`src/rtl/id_ex_stage_if.sv`:
```
// ID -> EX stage bundle: decoded ID operands/control and hold/squash controls in,
// EX-side pipeline register, stall request and event counters out.
interface id_ex_stage_if #(
   parameter int unsigned XLEN  = 32,
   parameter int unsigned CNT_W = 16
);
   logic             freeze_i;
   logic             Flush_i;
   logic             valid_ID_i;
   logic [4:0]       RS1addr_ID_i;
   logic [4:0]       RS2addr_ID_i;
   logic [4:0]       RDaddr_ID_i;
   logic             RS1use_ID_i;
   logic             RS2use_ID_i;
   logic [XLEN-1:0]  RS1data_ID_i;
   logic [XLEN-1:0]  RS2data_ID_i;
   logic [XLEN-1:0]  Imm_ID_i;
   logic [9:0]       funct_ID_i;
   logic [1:0]       ALUOp_ID_i;
   logic             ALUSrc_ID_i;
   logic             RegWrite_ID_i;
   logic             MemtoReg_ID_i;
   logic             MemRead_ID_i;
   logic             MemWrite_ID_i;

   logic             valid_ID_EX_o;
   logic [4:0]       RS1addr_ID_EX_o;
   logic [4:0]       RS2addr_ID_EX_o;
   logic [4:0]       RDaddr_ID_EX_o;
   logic [XLEN-1:0]  RS1data_ID_EX_o;
   logic [XLEN-1:0]  RS2data_ID_EX_o;
   logic [XLEN-1:0]  Imm_ID_EX_o;
   logic [9:0]       funct_ID_EX_o;
   logic [1:0]       ALUOp_ID_EX_o;
   logic             ALUSrc_ID_EX_o;
   logic             RegWrite_ID_EX_o;
   logic             MemtoReg_ID_EX_o;
   logic             MemRead_ID_EX_o;
   logic             MemWrite_ID_EX_o;
   logic             Stall_o;
   logic [CNT_W-1:0] stall_cnt_o;
   logic [CNT_W-1:0] flush_cnt_o;

   modport master (
      output freeze_i, Flush_i, valid_ID_i, RS1addr_ID_i, RS2addr_ID_i, RDaddr_ID_i,
             RS1use_ID_i, RS2use_ID_i, RS1data_ID_i, RS2data_ID_i, Imm_ID_i, funct_ID_i,
             ALUOp_ID_i, ALUSrc_ID_i, RegWrite_ID_i, MemtoReg_ID_i, MemRead_ID_i, MemWrite_ID_i,
      input  valid_ID_EX_o, RS1addr_ID_EX_o, RS2addr_ID_EX_o, RDaddr_ID_EX_o, RS1data_ID_EX_o,
             RS2data_ID_EX_o, Imm_ID_EX_o, funct_ID_EX_o, ALUOp_ID_EX_o, ALUSrc_ID_EX_o,
             RegWrite_ID_EX_o, MemtoReg_ID_EX_o, MemRead_ID_EX_o, MemWrite_ID_EX_o,
             Stall_o, stall_cnt_o, flush_cnt_o
   );

   modport slave (
      input  freeze_i, Flush_i, valid_ID_i, RS1addr_ID_i, RS2addr_ID_i, RDaddr_ID_i,
             RS1use_ID_i, RS2use_ID_i, RS1data_ID_i, RS2data_ID_i, Imm_ID_i, funct_ID_i,
             ALUOp_ID_i, ALUSrc_ID_i, RegWrite_ID_i, MemtoReg_ID_i, MemRead_ID_i, MemWrite_ID_i,
      output valid_ID_EX_o, RS1addr_ID_EX_o, RS2addr_ID_EX_o, RDaddr_ID_EX_o, RS1data_ID_EX_o,
             RS2data_ID_EX_o, Imm_ID_EX_o, funct_ID_EX_o, ALUOp_ID_EX_o, ALUSrc_ID_EX_o,
             RegWrite_ID_EX_o, MemtoReg_ID_EX_o, MemRead_ID_EX_o, MemWrite_ID_EX_o,
             Stall_o, stall_cnt_o, flush_cnt_o
   );
endinterface

```
`src/rtl/id_ex_stage.sv`:
```
// ID/EX pipeline register with load-use hazard detection, bubble insertion on
// stall/flush, global freeze, and saturating stall/flush event counters.
module id_ex_stage #(
   parameter int unsigned XLEN  = 32,
   parameter int unsigned CNT_W = 16
) (
   input logic          clk_i,
   input logic          rst_i,
   id_ex_stage_if.slave bus
);
   localparam int unsigned REG_W   = 5;
   localparam int unsigned FUNCT_W = 10;
   localparam int unsigned ALUOP_W = 2;
   localparam logic [CNT_W-1:0] CNT_MAX = '1;

   typedef struct packed {
      logic               valid;
      logic [REG_W-1:0]   rs1;
      logic [REG_W-1:0]   rs2;
      logic [REG_W-1:0]   rd;
      logic [XLEN-1:0]    rs1_data;
      logic [XLEN-1:0]    rs2_data;
      logic [XLEN-1:0]    imm;
      logic [FUNCT_W-1:0] funct;
      logic [ALUOP_W-1:0] alu_op;
      logic               alu_src;
      logic               reg_write;
      logic               mem_to_reg;
      logic               mem_read;
      logic               mem_write;
   } ex_t;

   ex_t              id_c;
   ex_t              ex_q;
   logic [CNT_W-1:0] stall_cnt_q;
   logic [CNT_W-1:0] flush_cnt_q;
   logic             rs1_hit_c;
   logic             rs2_hit_c;
   logic             haz_c;
   logic             stall_c;

   // Gather the ID-side fields into the pipeline payload.
   always_comb begin
      id_c            = '0;
      id_c.valid      = bus.valid_ID_i;
      id_c.rs1        = bus.RS1addr_ID_i;
      id_c.rs2        = bus.RS2addr_ID_i;
      id_c.rd         = bus.RDaddr_ID_i;
      id_c.rs1_data   = bus.RS1data_ID_i;
      id_c.rs2_data   = bus.RS2data_ID_i;
      id_c.imm        = bus.Imm_ID_i;
      id_c.funct      = bus.funct_ID_i;
      id_c.alu_op     = bus.ALUOp_ID_i;
      id_c.alu_src    = bus.ALUSrc_ID_i;
      id_c.reg_write  = bus.RegWrite_ID_i;
      id_c.mem_to_reg = bus.MemtoReg_ID_i;
      id_c.mem_read   = bus.MemRead_ID_i;
      id_c.mem_write  = bus.MemWrite_ID_i;
   end

   // Load-use: the load in EX writes a register the ID instruction actually reads.
   always_comb begin
      rs1_hit_c = bus.RS1use_ID_i && (ex_q.rd == bus.RS1addr_ID_i);
      rs2_hit_c = bus.RS2use_ID_i && (ex_q.rd == bus.RS2addr_ID_i);
      haz_c     = bus.valid_ID_i && ex_q.valid && ex_q.mem_read &&
                  (ex_q.rd != '0) && (rs1_hit_c || rs2_hit_c);
      // A squashed instruction never needs to wait for its operands.
      stall_c   = haz_c && !bus.Flush_i;
   end

   always_ff @(posedge clk_i) begin
      if (!rst_i) begin
         ex_q        <= '0;
         stall_cnt_q <= '0;
         flush_cnt_q <= '0;
      end else if (!bus.freeze_i) begin
         if (bus.Flush_i || stall_c) begin
            ex_q <= '0;
         end else begin
            ex_q <= id_c;
         end
         if (stall_c && (stall_cnt_q != CNT_MAX)) begin
            stall_cnt_q <= stall_cnt_q + CNT_W'(1);
         end
         if (bus.Flush_i && (flush_cnt_q != CNT_MAX)) begin
            flush_cnt_q <= flush_cnt_q + CNT_W'(1);
         end
      end
   end

   assign bus.valid_ID_EX_o    = ex_q.valid;
   assign bus.RS1addr_ID_EX_o  = ex_q.rs1;
   assign bus.RS2addr_ID_EX_o  = ex_q.rs2;
   assign bus.RDaddr_ID_EX_o   = ex_q.rd;
   assign bus.RS1data_ID_EX_o  = ex_q.rs1_data;
   assign bus.RS2data_ID_EX_o  = ex_q.rs2_data;
   assign bus.Imm_ID_EX_o      = ex_q.imm;
   assign bus.funct_ID_EX_o    = ex_q.funct;
   assign bus.ALUOp_ID_EX_o    = ex_q.alu_op;
   assign bus.ALUSrc_ID_EX_o   = ex_q.alu_src;
   assign bus.RegWrite_ID_EX_o = ex_q.reg_write;
   assign bus.MemtoReg_ID_EX_o = ex_q.mem_to_reg;
   assign bus.MemRead_ID_EX_o  = ex_q.mem_read;
   assign bus.MemWrite_ID_EX_o = ex_q.mem_write;
   assign bus.Stall_o          = stall_c;
   assign bus.stall_cnt_o      = stall_cnt_q;
   assign bus.flush_cnt_o      = flush_cnt_q;
endmodule

```
`src/flat_wrapper.sv`:
```
// flat-port wrapper written by rule: the top's interface ports become plain ports
module id_ex_stage_flat 
#(
   parameter int unsigned XLEN  = 32,
   parameter int unsigned CNT_W = 16
)
  (clk_i, rst_i, bus_freeze_i, bus_Flush_i, bus_valid_ID_i, bus_RS1addr_ID_i, bus_RS2addr_ID_i, bus_RDaddr_ID_i, bus_RS1use_ID_i, bus_RS2use_ID_i, bus_RS1data_ID_i, bus_RS2data_ID_i, bus_Imm_ID_i, bus_funct_ID_i, bus_ALUOp_ID_i, bus_ALUSrc_ID_i, bus_RegWrite_ID_i, bus_MemtoReg_ID_i, bus_MemRead_ID_i, bus_MemWrite_ID_i, bus_valid_ID_EX_o, bus_RS1addr_ID_EX_o, bus_RS2addr_ID_EX_o, bus_RDaddr_ID_EX_o, bus_RS1data_ID_EX_o, bus_RS2data_ID_EX_o, bus_Imm_ID_EX_o, bus_funct_ID_EX_o, bus_ALUOp_ID_EX_o, bus_ALUSrc_ID_EX_o, bus_RegWrite_ID_EX_o, bus_MemtoReg_ID_EX_o, bus_MemRead_ID_EX_o, bus_MemWrite_ID_EX_o, bus_Stall_o, bus_stall_cnt_o, bus_flush_cnt_o);
  id_ex_stage_if #(.XLEN(XLEN), .CNT_W(CNT_W)) bus_i ();
  input logic clk_i;
  input logic rst_i;
  input wire logic [$bits(bus_i.freeze_i)-1:0] bus_freeze_i;
  input wire logic [$bits(bus_i.Flush_i)-1:0] bus_Flush_i;
  input wire logic [$bits(bus_i.valid_ID_i)-1:0] bus_valid_ID_i;
  input wire logic [$bits(bus_i.RS1addr_ID_i)-1:0] bus_RS1addr_ID_i;
  input wire logic [$bits(bus_i.RS2addr_ID_i)-1:0] bus_RS2addr_ID_i;
  input wire logic [$bits(bus_i.RDaddr_ID_i)-1:0] bus_RDaddr_ID_i;
  input wire logic [$bits(bus_i.RS1use_ID_i)-1:0] bus_RS1use_ID_i;
  input wire logic [$bits(bus_i.RS2use_ID_i)-1:0] bus_RS2use_ID_i;
  input wire logic [$bits(bus_i.RS1data_ID_i)-1:0] bus_RS1data_ID_i;
  input wire logic [$bits(bus_i.RS2data_ID_i)-1:0] bus_RS2data_ID_i;
  input wire logic [$bits(bus_i.Imm_ID_i)-1:0] bus_Imm_ID_i;
  input wire logic [$bits(bus_i.funct_ID_i)-1:0] bus_funct_ID_i;
  input wire logic [$bits(bus_i.ALUOp_ID_i)-1:0] bus_ALUOp_ID_i;
  input wire logic [$bits(bus_i.ALUSrc_ID_i)-1:0] bus_ALUSrc_ID_i;
  input wire logic [$bits(bus_i.RegWrite_ID_i)-1:0] bus_RegWrite_ID_i;
  input wire logic [$bits(bus_i.MemtoReg_ID_i)-1:0] bus_MemtoReg_ID_i;
  input wire logic [$bits(bus_i.MemRead_ID_i)-1:0] bus_MemRead_ID_i;
  input wire logic [$bits(bus_i.MemWrite_ID_i)-1:0] bus_MemWrite_ID_i;
  output wire logic [$bits(bus_i.valid_ID_EX_o)-1:0] bus_valid_ID_EX_o;
  output wire logic [$bits(bus_i.RS1addr_ID_EX_o)-1:0] bus_RS1addr_ID_EX_o;
  output wire logic [$bits(bus_i.RS2addr_ID_EX_o)-1:0] bus_RS2addr_ID_EX_o;
  output wire logic [$bits(bus_i.RDaddr_ID_EX_o)-1:0] bus_RDaddr_ID_EX_o;
  output wire logic [$bits(bus_i.RS1data_ID_EX_o)-1:0] bus_RS1data_ID_EX_o;
  output wire logic [$bits(bus_i.RS2data_ID_EX_o)-1:0] bus_RS2data_ID_EX_o;
  output wire logic [$bits(bus_i.Imm_ID_EX_o)-1:0] bus_Imm_ID_EX_o;
  output wire logic [$bits(bus_i.funct_ID_EX_o)-1:0] bus_funct_ID_EX_o;
  output wire logic [$bits(bus_i.ALUOp_ID_EX_o)-1:0] bus_ALUOp_ID_EX_o;
  output wire logic [$bits(bus_i.ALUSrc_ID_EX_o)-1:0] bus_ALUSrc_ID_EX_o;
  output wire logic [$bits(bus_i.RegWrite_ID_EX_o)-1:0] bus_RegWrite_ID_EX_o;
  output wire logic [$bits(bus_i.MemtoReg_ID_EX_o)-1:0] bus_MemtoReg_ID_EX_o;
  output wire logic [$bits(bus_i.MemRead_ID_EX_o)-1:0] bus_MemRead_ID_EX_o;
  output wire logic [$bits(bus_i.MemWrite_ID_EX_o)-1:0] bus_MemWrite_ID_EX_o;
  output wire logic [$bits(bus_i.Stall_o)-1:0] bus_Stall_o;
  output wire logic [$bits(bus_i.stall_cnt_o)-1:0] bus_stall_cnt_o;
  output wire logic [$bits(bus_i.flush_cnt_o)-1:0] bus_flush_cnt_o;
  assign bus_i.freeze_i = bus_freeze_i;
  assign bus_i.Flush_i = bus_Flush_i;
  assign bus_i.valid_ID_i = bus_valid_ID_i;
  assign bus_i.RS1addr_ID_i = bus_RS1addr_ID_i;
  assign bus_i.RS2addr_ID_i = bus_RS2addr_ID_i;
  assign bus_i.RDaddr_ID_i = bus_RDaddr_ID_i;
  assign bus_i.RS1use_ID_i = bus_RS1use_ID_i;
  assign bus_i.RS2use_ID_i = bus_RS2use_ID_i;
  assign bus_i.RS1data_ID_i = bus_RS1data_ID_i;
  assign bus_i.RS2data_ID_i = bus_RS2data_ID_i;
  assign bus_i.Imm_ID_i = bus_Imm_ID_i;
  assign bus_i.funct_ID_i = bus_funct_ID_i;
  assign bus_i.ALUOp_ID_i = bus_ALUOp_ID_i;
  assign bus_i.ALUSrc_ID_i = bus_ALUSrc_ID_i;
  assign bus_i.RegWrite_ID_i = bus_RegWrite_ID_i;
  assign bus_i.MemtoReg_ID_i = bus_MemtoReg_ID_i;
  assign bus_i.MemRead_ID_i = bus_MemRead_ID_i;
  assign bus_i.MemWrite_ID_i = bus_MemWrite_ID_i;
  assign bus_valid_ID_EX_o = bus_i.valid_ID_EX_o;
  assign bus_RS1addr_ID_EX_o = bus_i.RS1addr_ID_EX_o;
  assign bus_RS2addr_ID_EX_o = bus_i.RS2addr_ID_EX_o;
  assign bus_RDaddr_ID_EX_o = bus_i.RDaddr_ID_EX_o;
  assign bus_RS1data_ID_EX_o = bus_i.RS1data_ID_EX_o;
  assign bus_RS2data_ID_EX_o = bus_i.RS2data_ID_EX_o;
  assign bus_Imm_ID_EX_o = bus_i.Imm_ID_EX_o;
  assign bus_funct_ID_EX_o = bus_i.funct_ID_EX_o;
  assign bus_ALUOp_ID_EX_o = bus_i.ALUOp_ID_EX_o;
  assign bus_ALUSrc_ID_EX_o = bus_i.ALUSrc_ID_EX_o;
  assign bus_RegWrite_ID_EX_o = bus_i.RegWrite_ID_EX_o;
  assign bus_MemtoReg_ID_EX_o = bus_i.MemtoReg_ID_EX_o;
  assign bus_MemRead_ID_EX_o = bus_i.MemRead_ID_EX_o;
  assign bus_MemWrite_ID_EX_o = bus_i.MemWrite_ID_EX_o;
  assign bus_Stall_o = bus_i.Stall_o;
  assign bus_stall_cnt_o = bus_i.stall_cnt_o;
  assign bus_flush_cnt_o = bus_i.flush_cnt_o;
  id_ex_stage #(.XLEN(XLEN), .CNT_W(CNT_W)) u_core (.clk_i(clk_i), .rst_i(rst_i), .bus(bus_i));
endmodule
```
`config.mk`:
```
export PLATFORM = asap7
export DESIGN_NAME = id_ex_stage_flat
export DESIGN_NICKNAME = d
export VERILOG_FILES = /design/src/rtl/id_ex_stage_if.sv /design/src/rtl/id_ex_stage.sv /design/src/flat_wrapper.sv
export SDC_FILE = /design/constraint.sdc
export NUM_CORES = 1
export LEC_CHECK = 0
export ABC_AREA = 1
export BUFFER_PORTS_ARGS = -buffer_cell BUFx2_ASAP7_75t_R
export CORE_MARGIN = 0.75
export CORE_UTILIZATION = 48
export CORNER = TC
export CTS_CLUSTER_DIAMETER = 40
export DETAILED_ROUTE_END_ITERATION = 8
export HOLD_SLACK_MARGIN = 12.0
export PLACE_DENSITY = 0.73
export SLEW_MARGIN = 30
export SYNTH_ARGS = -nofsm -noshare
export SYNTH_HDL_FRONTEND = slang
export SYNTH_SLANG_ARGS = --single-unit
```
`constraint.sdc`:
```
# times in ps, capacitances in fF
create_clock -name clk_i -period 420 [get_ports clk_i]
set_input_delay 42 -clock clk_i [delete_from_list [all_inputs] [get_ports clk_i]]
set_output_delay 42 -clock clk_i [all_outputs]
set_load 3 [all_outputs]
```
==> results of run 1 <==
==> cell families (layout without fill, tap and decap cells) <==
family,count (synthesis),after routing,synth area share
and+or+nand+nor,364,364,0.3294
buffers and inverters,239,783,0.1030
AOI/OAI and AO/OA,187,187,0.1689
DFF,161,161,0.3640
xor gates and xnor gates,28,28,0.03481
==> through the flow <==
stage | hold WS (ps) | setup WS, ps
after global routing | 12.68 | 54.88
final | 17.06 | 65.82
after CTS | 12.71 | 82.55
after floorplan | 55.19 | 109.6
after global placement | 58.52 | 84.48
after detailed placement | 58.69 | 78.18
==> where the power goes <==
part	internal, W	switching [W]
clock	0.000229	0.000204
combinational	0.0000944	0.000117
sequential	0.000472	0.00000537
==> worst max-delay path, stage by stage, from the launching register on <==
cell	delay [ps]
DFFHQNx1	67
XNOR2x2	43
NOR2x1	13
NAND3x1	13
AOI21x1	30
NOR2x2	28
BUFx10	40
NAND3x1	43
AOI21x1	15
==> cells in the mapped netlist, drive strengths merged, types with 4 or more instances <==
| cell type | number |
|---|---|
| AND2 | 9 |
| AND3 | 4 |
| AOI21 | 154 |
| BUF | 65 |
| DFFHQN | 161 |
| INV | 174 |
| NAND2 | 171 |
| NAND3 | 136 |
| NOR2 | 34 |
| OAI21 | 28 |
| OR3 | 4 |
| XNOR2 | 10 |
| XOR2 | 18 |
==> final cells by class <==
class | instances | area share
clock buffer | 20 | 0.02374
clock inverter | 12 | 0.01109
tap | 120 | 0.01972
inverter | 174 | 0.04387
sequential | 161 | 0.2645
multi-input combinational | 579 | 0.3874
timing repair buffer | 577 | 0.2496
==> metal layers <==
metal / part of all wire / wire length (um) / track usage
M2: 0.36 / 1049 / 0.2440
M6: 0 / 0 / 0
M7: 0 / 0 / 0
M3: 0.48 / 1408 / 0.2240
M5: 0.045 / 132 / 0.03441
M4: 0.11 / 319 / 0.04592
==> sequential cells by signal, summed over array words and instances, names as in the netlist <==
signal                       cells
u_core.bus.ALUOp_ID_EX_o         2
u_core.bus.MemtoReg_ID_EX_o      1
u_core.bus.RS1data_ID_EX_o      32
u_core.bus.funct_ID_EX_o        10
u_core.bus.RegWrite_ID_EX_o      1
u_core.bus.RS2data_ID_EX_o      32
u_core.bus.MemRead_ID_EX_o       1
u_core.bus.flush_cnt_o          16
u_core.bus.Imm_ID_EX_o          32
u_core.bus.RS1addr_ID_EX_o       5
u_core.bus.ALUSrc_ID_EX_o        1
u_core.bus.MemWrite_ID_EX_o      1
u_core.bus.RS2addr_ID_EX_o       5
u_core.bus.RDaddr_ID_EX_o        5
u_core.bus.stall_cnt_o          16
u_core.bus.valid_ID_EX_o         1
==> how the worst min path moves through the flow <==
stage | slack (ps) | cells after the start | endpoint | from
2_1_floorplan | 55 | 1 | u_core.bus.stall_cnt_o[15] | u_core.bus.stall_cnt_o[15]
3_3_place_gp | 59 | 1 | u_core.bus.stall_cnt_o[15] | u_core.bus.stall_cnt_o[15]
3_5_place_dp | 59 | 1 | u_core.bus.stall_cnt_o[15] | u_core.bus.stall_cnt_o[15]
4_1_cts | 13 | 3 | u_core.bus.funct_ID_EX_o[8] | bus_freeze_i
5_1_grt | 13 | 5 | u_core.bus.funct_ID_EX_o[0] | bus_funct_ID_i[0]
6_report | 17 | 4 | u_core.bus.flush_cnt_o[9] | rst_i
==> timing repair <==
item                                    CTS  global route
hold buffers                            259             0
endpoints found under the setup margin    0             0
endpoints found under the hold margin   140             0
==> metrics.cfg, run 1 <==
[run_status]
outcome = finished clean

[cells_and_area]
n_antenna_cell = 0
final_util = 0.6695
num-nets-final = 1645
multi_input_area_sq_um = 68.76
seq_area_sq_um = 46.95
layout-drive-gt1-share = 0.4360
fill_cells = 1279
area_growth_pct = 37.58
layout.cells.non_filler = 1643
final_common_cell = BUFx2
final_cell_mix = BUFx2 (554), NAND2x1 (169), INVx1 (166)
final_area_sq_um = 177.5

[clocking]
clkSlewWorstSetupHoldPaths_ps = 20
clock_latency_ps = 86
cts_made_buffers = 17
cts-root-buf = BUFx4
htreeDepth = 4
cts_setup_buffers = 0
cts_resized = 0
clock-sinks = 161
cts_max_path_buffers = 2
cts_tree = built

[synth]
synth_area_per_cell_sq_um = 0.1318
yosysTopAreaCell = DFFHQNx1
netlist_instances = 979
synth-async-reset-ratio = 0
ys_ff_latch = 161
ys_top_cells_by_area = DFFHQNx1 (36%), NAND3x1 (17%), AOI21x1 (14%)
yosysTopAreaCellShare = 0.3640
synth_cell_types = 27
syn-num-nets = 1114
seq_area_frac_synth = 0.3640
synth_area_sq_um = 129.0
synth_top_flop_cell = DFFHQNx1
yosysWarnings = 1

[critical_path]
path_class = reg -> reg
r2r_start = u_core.bus.RDaddr_ID_EX_o[0]
worstSetupEndpointType = register
crit_path_end = u_core.bus.RS2data_ID_EX_o[14]
startpoint = u_core.bus.RDaddr_ID_EX_o[0]
worstPathRequired_ps = 495
r2r_slack_ps = 66
worst-path-max-fanout = 59
cp_data_arrival_time_ps = 429
timing.rr.end = u_core.bus.RS2data_ID_EX_o[14]
worstSetupStartpointType = register
rr_worst_depth = 8

[sta]
fin_crit_sh = 0.8433
report.final.slew_viol_count = 0
clock-skew-final_ps = 6.421
finalSetupViolations = 0
maxClockFrequency_mhz = 2823
rsz0062_at_grt = false
layout_min_cycle_time_ps = 354.2
hold_viol_final = 0
slew-limit-headroom = 0.4369
worst_slew_pin_slew_ps = 180.2
final.setup.tns_ps = 0

[pwr]
p_leak_nw = 155.7
vdd_drop_max_mv = 3.843
finalPower_w = 0.001122
p_per_area_mw_per_mm2 = 6322

[route]
vias = 10183
drt_iter0_drc = 169
drc = 0
wl_per_cell_um = 1.772
drt_first_pass_iters = 4
wirelength_mm = 2.911
vias_per_cell = 6.198
antenna_left = 0

[placement]
dp_cells = 1350
dp.final_hpwl_mm = 1.953
placed_area_sq_um = 151.5
gp_congestion = 0.5326
port_buffers = 296

[flow_run]
maxCapViolCount = 0

[global_route]
grt_overflow_total = 0
grt_util_all_layers = 0.1120
grt_pass1_wl_mm = 4.709
grt_pass1_vias = 10032
grt_max_degree = 85

[die]
die_h_um = 17.89
rows = 60
die_w_um = 17.89
start_util = 0.4866
ios = 297
fp.dieArea_sq_um = 320.1
core_area_sq_um = 265.1

[hold_path]
hold_class = in -> reg

Note: power is estimated with default switching activity, not from simulation.
==> run 2, diff against run 1 <==
--- a/config.mk
+++ b/config.mk
@@ -5,7 +5,7 @@
 export SDC_FILE = /design/constraint.sdc
 export NUM_CORES = 1
 export LEC_CHECK = 0
-export ABC_AREA = 1
+export ABC_AREA = 0
 export BUFFER_PORTS_ARGS = -buffer_cell BUFx2_ASAP7_75t_R
 export CORE_MARGIN = 0.75
 export CORE_UTILIZATION = 48
@@ -13,7 +13,7 @@
 export CTS_CLUSTER_DIAMETER = 40
 export DETAILED_ROUTE_END_ITERATION = 8
 export HOLD_SLACK_MARGIN = 12.0
-export PLACE_DENSITY = 0.73
+export PLACE_DENSITY = 0.78
 export SLEW_MARGIN = 30
 export SYNTH_ARGS = -nofsm -noshare
 export SYNTH_HDL_FRONTEND = slang
==> constraint.sdc (replaced) <==
# times in ps, capacitances in fF
create_clock -name clk_i -period 357 [get_ports clk_i]
set_input_delay 35.7 -clock clk_i [delete_from_list [all_inputs] [get_ports clk_i]]
set_output_delay 35.7 -clock clk_i [all_outputs]
set_load 3 [all_outputs]
==> metrics.cfg, run 2 <==
[route]
wl_m4_um = 400  ; was 319 um
antenna_left = 0  ; unchanged
wirelength_mm = 3.211  ; was 2.911 mm
vias_per_cell = 6.862  ; was 6.198
vias = 9867  ; was 10,183
highest_layer = M5  ; unchanged
drt_first_pass_iters = 4  ; unchanged
drc = 0  ; unchanged
wl_m2_um = 912  ; was 1.049 mm
drt_iter0_drc = 296  ; was 169
wl_per_cell_um = 2.233  ; was 1.772 um
wl_m3_mm = 1.719  ; was 1.408 mm

[pwr]
p_leak_nw = 144.6  ; was 155.7 nW
vdd_drop_max_mv = 4.274  ; was 3.843 mV
finalPower_w = 0.001287  ; was 0.001122 W
p_per_area_mw_per_mm2 = 8695  ; was 6322 mW/mm^2

[cells_and_area]
seq_area_sq_um = 46.95  ; unchanged
fill_cells = 681  ; was 1,279
layout-drive-gt1-share = 0.5912  ; was 0.4360
layout.cells.non_filler = 1438  ; was 1,643
area_growth_pct = 63.57  ; was 37.58%
num-nets-final = 1461  ; was 1,645
final_area_sq_um = 148.0  ; was 177.5 sq um
final_cell_mix = BUFx2 (684), INVx1 (166), DFFHQNx1 (161)  ; was BUFx2 (554), NAND2x1 (169), INVx1 (166)
n_antenna_cell = 0  ; unchanged
final_common_cell = BUFx2  ; unchanged
multi_input_area_sq_um = 31.94  ; was 68.76 sq um

[die]
rows = 50  ; was 60
core_area_sq_um = 185.2  ; was 265.1 sq um
ios = 297  ; unchanged
die_w_um = 15.23  ; was 17.89 um
fp.dieArea_sq_um = 232.0  ; was 320.1 sq um
die_h_um = 15.23  ; was 17.89 um
start_util = 0.4887  ; was 0.4866

[flow_run]
maxCapViolCount = 0  ; unchanged

[sta]
maxClockFrequency_mhz = 2838  ; was 2823 MHz
fin_crit_sh = 0.9870  ; was 0.8433
timing.hold.ws_ps = 15.52  ; was 17.06 ps
final.setup.tns_ps = 0  ; unchanged
clock-skew-final_ps = 6.674  ; was 6.421 ps
hold_viol_final = 0  ; unchanged
finalSetupViolations = 0  ; unchanged
slew-limit-headroom = 0.5590  ; was 0.4369
worst_slew_pin_slew_ps = 141.1  ; was 180.2 ps
report.final.slew_viol_count = 0  ; unchanged
layout_min_cycle_time_ps = 352.4  ; was 354.2 ps

[critical_path]
timing.rr.end = u_core.bus.RS1data_ID_EX_o[30]  ; was u_core.bus.RS2data_ID_EX_o[14]
worstSetupStartpointType = register  ; unchanged
r2r_slack_ps = 5  ; was 66 ps
cp_data_arrival_time_ps = 423  ; was 429 ps
startpoint = u_core.bus.RDaddr_ID_EX_o[3]  ; was u_core.bus.RDaddr_ID_EX_o[0]
path_class = reg -> reg  ; unchanged
r2r_start = u_core.bus.RDaddr_ID_EX_o[3]  ; was u_core.bus.RDaddr_ID_EX_o[0]
worstSetupEndpointType = register  ; unchanged
rr_worst_depth = 8  ; unchanged
worstPathRequired_ps = 428  ; was 495 ps
worst-path-max-fanout = 19  ; was 59

[synth]
syn-num-nets = 788  ; was 1,114
seq_area_frac_synth = 0.5188  ; was 0.3640
synth_area_sq_um = 90.50  ; was 129.0 sq um
synth_top_flop_cell = DFFHQNx1  ; unchanged
ys_top_cells_by_count = INVx1 (166), DFFHQNx1 (161), AO32x1 (130)  ; was NAND2x1 (169), INVx1 (168), DFFHQNx1 (161)
ys_top_cells_by_area = DFFHQNx1 (52%), AO32x1 (17%), INVx1 (8.0%)  ; was DFFHQNx1 (36%), NAND3x1 (17%), AOI21x1 (14%)
post-synth-top-count-cell = INVx1  ; was NAND2x1
netlist_instances = 653  ; was 979
ys_ff_latch = 161  ; unchanged
synth-async-reset-ratio = 0  ; unchanged
synth_area_per_cell_sq_um = 0.1386  ; was 0.1318 sq um
yosysWarnings = 1  ; unchanged
yosysTopAreaCellShare = 0.5188  ; was 0.3640
yosysTopAreaCell = DFFHQNx1  ; unchanged
synth_cell_types = 31  ; was 27

[global_route]
grt_pass1_vias = 8234  ; was 10,032
grt_max_degree = 145  ; was 85
grt_overflow_total = 0  ; unchanged
grt_util_all_layers = 0.1311  ; was 0.1120
grt_pass1_wl_mm = 3.903  ; was 4.709 mm

[placement]
placed_area_sq_um = 111.9  ; was 151.5 sq um
gp_congestion = 0.5716  ; was 0.5326
dp.final_hpwl_mm = 1.493  ; was 1.953 mm
dp_cells = 1007  ; was 1,350
port_buffers = 296  ; unchanged

[clocking]
clkSlewWorstSetupHoldPaths_ps = 18  ; was 20 ps
cts_tree = built  ; unchanged
htreeDepth = 4  ; unchanged
clock-sinks = 161  ; unchanged
cts_max_path_buffers = 2  ; unchanged
clock_latency_ps = 85  ; was 86 ps
cts-root-buf = BUFx4  ; unchanged
cts_made_buffers = 17  ; unchanged

[run_status]
outcome = finished clean  ; unchanged

[hold_path]
hold_path_depth = 3  ; was 4
min-delay-start = rst_i  ; unchanged
hold_class = in -> reg  ; unchanged
min_to = u_core.bus.flush_cnt_o[8]  ; was u_core.bus.flush_cnt_o[9]

run 2: changes by cell type after synthesis, moves of 15 or more:
cell     previous run  this run
AO32x1              0       130
AOI21x1           154         2
NAND2x1           169         3
NAND3x1           135         0
NOR2x1             30         4
OA211x2             0        15
run 2: cell families (layout without fill, tap and decap cells):
logic type / after synthesis / after routing / share of synthesized area
flops: 161 / 161 / 0.5188
xor+xnor: 16 / 16 / 0.02852
buf+inv: 218 / 903 / 0.1282
simple gates: 76 / 76 / 0.08329
compound gates: 182 / 182 / 0.2412
run 2: how the worst max path moves through the flow:
| stage | to | depth (start not counted) |
|---|---|---|
| after floorplan | u_core.bus.stall_cnt_o[7] | 6 |
| after global placement | u_core.bus.stall_cnt_o[14] | 6 |
| final | u_core.bus.RS1data_ID_EX_o[30] | 8 |
| after CTS | bus_Stall_o | 5 |
| after global routing | bus_Stall_o | 5 |
| after detailed placement | u_core.bus.stall_cnt_o[14] | 6 |
run 2: area by class of cell:
type	count	share of cell area
timing repair buffer	706	0.3565
clock inverter	11	0.01172
sequential	161	0.3171
multi-input combinational	274	0.2158
inverter	166	0.04905
clock buffer	20	0.03004
tap	100	0.01970
run 2: routing by layer:
metal	GRT usage	vias up
M1	-	3656
M2	0.2532	5083
M3	0.2741	918
M4	0.06209	210
M5	0.05175	0
M6	0	0
M7	0	-
run 2: metrics by stage:
stage	setup slack, ps	util
floorplan	65.87	-
global placement	52.86	0.6043
detailed placement	50.36	0.6043
CTS	0.9855	0.7219
global route	-1.805	0.7994
finish	4.634	0.7994
run 2: critical path, stage by stage, from the launching register on:
cell,delay (ps)
DFFHQNx1,65
BUFx3,27
XOR2x2,25
AND2x2,21
AOI22x1,26
OA21x2,61
BUFx3,47
AO32x1,38
BUFx2,21
run 2: power breakdown:
group	switching, W	leakage (nW)	total [W]	internal [W]
sequential	0.00000712	35.7	0.000562	0.000555
combinational	0.0000888	100	0.000195	0.000106
clock	0.000244	8.50	0.000530	0.000286
run 2: timing repair:
item | 4_1_cts | 5_1_grt
gates cloned | 1 | 0
setup buffers | 1 | 7
hold buffers | 210 | 180
setup endpoints to repair | 1 | 1
pin swaps | 0 | 4
hold endpoints to repair | 139 | 69
gates resized for setup | 5 | 1
==> run 3, diff against run 2 <==
--- a/config.mk
+++ b/config.mk
@@ -14,6 +14,7 @@
 export DETAILED_ROUTE_END_ITERATION = 8
 export HOLD_SLACK_MARGIN = 12.0
 export PLACE_DENSITY = 0.78
+export SETUP_SLACK_MARGIN = 10.0
 export SLEW_MARGIN = 30
 export SYNTH_ARGS = -nofsm -noshare
 export SYNTH_HDL_FRONTEND = slang
==> metrics.cfg, run 3 (synthesis results as in run 2) <==
[route]
drc = 0  ; unchanged
wirelength_mm = 3.195  ; was 3.211 mm
vias = 9917  ; was 9,867
vias_per_cell = 6.901  ; was 6.862
drt_first_pass_iters = 6  ; was 4
antenna_left = 0  ; unchanged
drt_iter0_drc = 226  ; was 296
wl_per_cell_um = 2.223  ; was 2.233 um

[clocking]
clock_latency_ps = 85  ; about the same
clock-sinks = 161  ; unchanged
clkSlewWorstSetupHoldPaths_ps = 20  ; was 18 ps
cts-root-buf = BUFx4  ; unchanged
cts_max_path_buffers = 2  ; unchanged
htreeDepth = 4  ; unchanged
cts_made_buffers = 17  ; unchanged
cts_tree = built  ; unchanged

[critical_path]
path_cells = XOR2x2 -> AND4x1 -> AOI22x1 -> BUFx3 -> OA21x2 -> BUFx3 -> AO32x1 -> BUFx2  ; was BUFx3 -> XOR2x2 -> AND2x2 -> AOI22x1 -> OA21x2 -> BUFx3 -> AO32x1 -> BUFx2
worstSetupStartpointType = register  ; unchanged
worstPathRequired_ps = 435  ; was 428 ps
worstSetupEndpointType = register  ; unchanged
path_class = reg -> reg  ; unchanged
cp_data_arrival_time_ps = 422  ; was 423 ps
critPathMaxStageDelay_ps = 70  ; was 65 ps
worst-path-max-fanout = 16  ; was 19
crit_slowest_cell = DFFHQNx1  ; unchanged
cp_common_cell = BUFx3  ; unchanged

[die]
rows = 50  ; unchanged
ios = 297  ; unchanged
core_area_sq_um = 185.2  ; unchanged
start_util = 0.4887  ; unchanged
die_h_um = 15.23  ; unchanged
fp.dieArea_sq_um = 232.0  ; unchanged
die_w_um = 15.23  ; unchanged

[global_route]
grt_pass1_wl_mm = 3.876  ; was 3.903 mm
grt_overflow_total = 0  ; unchanged
grt_max_degree = 145  ; unchanged
grt_util_all_layers = 0.1296  ; was 0.1311
grt_pass1_vias = 8178  ; was 8,234

[sta]
rsz0062_at_grt = false
final.setup.tns_ps = 0  ; unchanged
report.final.slew_viol_count = 0  ; unchanged
finalSetupViolations = 0  ; unchanged
setup_slack_ps = 13.68  ; was 4.634 ps
layout_min_cycle_time_ps = 343.3  ; was 352.4 ps
slew-limit-headroom = 0.2217  ; was 0.5590
fin_crit_sh = 0.9617  ; was 0.9870
timing.hold.ws_ps = 17.31  ; was 15.52 ps
clock-skew-final_ps = 7.154  ; was 6.674 ps
worst_slew_pin_slew_ps = 249.0  ; was 141.1 ps
maxClockFrequency_mhz = 2913  ; was 2838 MHz
hold_viol_final = 0  ; unchanged

[pwr]
p_leak_nw = 143.6  ; was 144.6 nW
vdd_drop_max_mv = 3.609  ; was 4.274 mV
p_per_area_mw_per_mm2 = 8686  ; was 8695 mW/mm^2

[cells_and_area]
num-nets-final = 1460  ; was 1,461
n_antenna_cell = 0  ; unchanged
final_common_cell = BUFx2  ; unchanged
fill_cells = 693  ; was 681
seq_area_sq_um = 46.95  ; unchanged
layout-drive-gt1-share = 0.5916  ; was 0.5912
final_area_sq_um = 147.9  ; was 148.0 sq um
multi_input_area_sq_um = 32.00  ; was 31.94 sq um
final_cell_mix = BUFx2 (684), INVx1 (166), DFFHQNx1 (161)  ; unchanged
area_growth_pct = 63.41  ; was 63.57%

[placement]
port_buffers = 296  ; unchanged
place_ws_ps = 50.36  ; unchanged
placed_area_sq_um = 111.9  ; unchanged
gp_congestion = 0.5716  ; unchanged
dp.final_hpwl_mm = 1.493  ; unchanged

[hold_path]
hold_class = in -> reg  ; unchanged

[run_status]
outcome = finished clean  ; unchanged

[flow_run]
maxCapViolCount = 0  ; unchanged

## run 3: routing by layer
metal / wire (um) / global-route usage / vias to the layer above / share of wire
M1: - / - / 3654 / -
M2: 926 / 0.2509 / 5068 / 0.29
M3: 1663 / 0.2712 / 990 / 0.52
M4: 434 / 0.06175 / 205 / 0.14
M5: 170 / 0.04960 / 0 / 0.053
M6: 0 / 0 / 0 / 0
M7: 0 / 0 / - / 0
## run 3: final cells by class
cell class	count	share of cell area
inverters	166	0.04910
multi-input cells	274	0.2164
flip-flops and latches	161	0.3175
clock buffers	20	0.03007
well taps	100	0.01972
repair buffers	705	0.3555
clock inverters	11	0.01173
## run 3: what timing repair did
action / in CTS / in global routing
resized for setup: 6 / 2
setup endpoints to repair: 1 / 49
cloned: 1 / 0
pin swaps: 2 / 7
setup buffers: 3 / 4
hold buffers: 210 / 180
hold endpoints to repair: 139 / 81
## run 3: final timing paths
path | to | start | cells past startpoint | slack, ps
worst max-delay path | u_core.bus.RS2data_ID_EX_o[19] | u_core.bus.RDaddr_ID_EX_o[2] | 8 | 14
worst min register to register | u_core.bus.stall_cnt_o[14] | u_core.bus.stall_cnt_o[14] | 1 | 62
worst min-delay path | u_core.bus.flush_cnt_o[8] | rst_i | 3 | 17
worst max register to register | u_core.bus.RS2data_ID_EX_o[19] | u_core.bus.RDaddr_ID_EX_o[2] | 8 | 14
## run 3: critical path: cells and delay by family (launching register included)
kind | cells | cell delay (ps)
simple gates | 1 | 36
compound gates | 3 | 97
xor+xnor | 1 | 44
buf+inv | 3 | 85
flops | 1 | 70
## run 3: where the power goes
part | total [W] | switching, W | internal [W]
clock | 0.000527 | 0.000241 | 0.000286
combinational | 0.000195 | 0.0000893 | 0.000106
sequential | 0.000562 | 0.00000708 | 0.000555
## run 3: stage by stage
step / utilization / instances / total power (W)
detailed placement: 0.6043 / 1007 / 0.0006971
global placement: 0.6043 / 1007 / 0.0006961
floorplan: - / 653 / 0.0006511
CTS: 0.7229 / 1252 / 0.001241
finish: 0.7987 / 1437 / 0.001285
global route: 0.7987 / 1437 / 0.001306
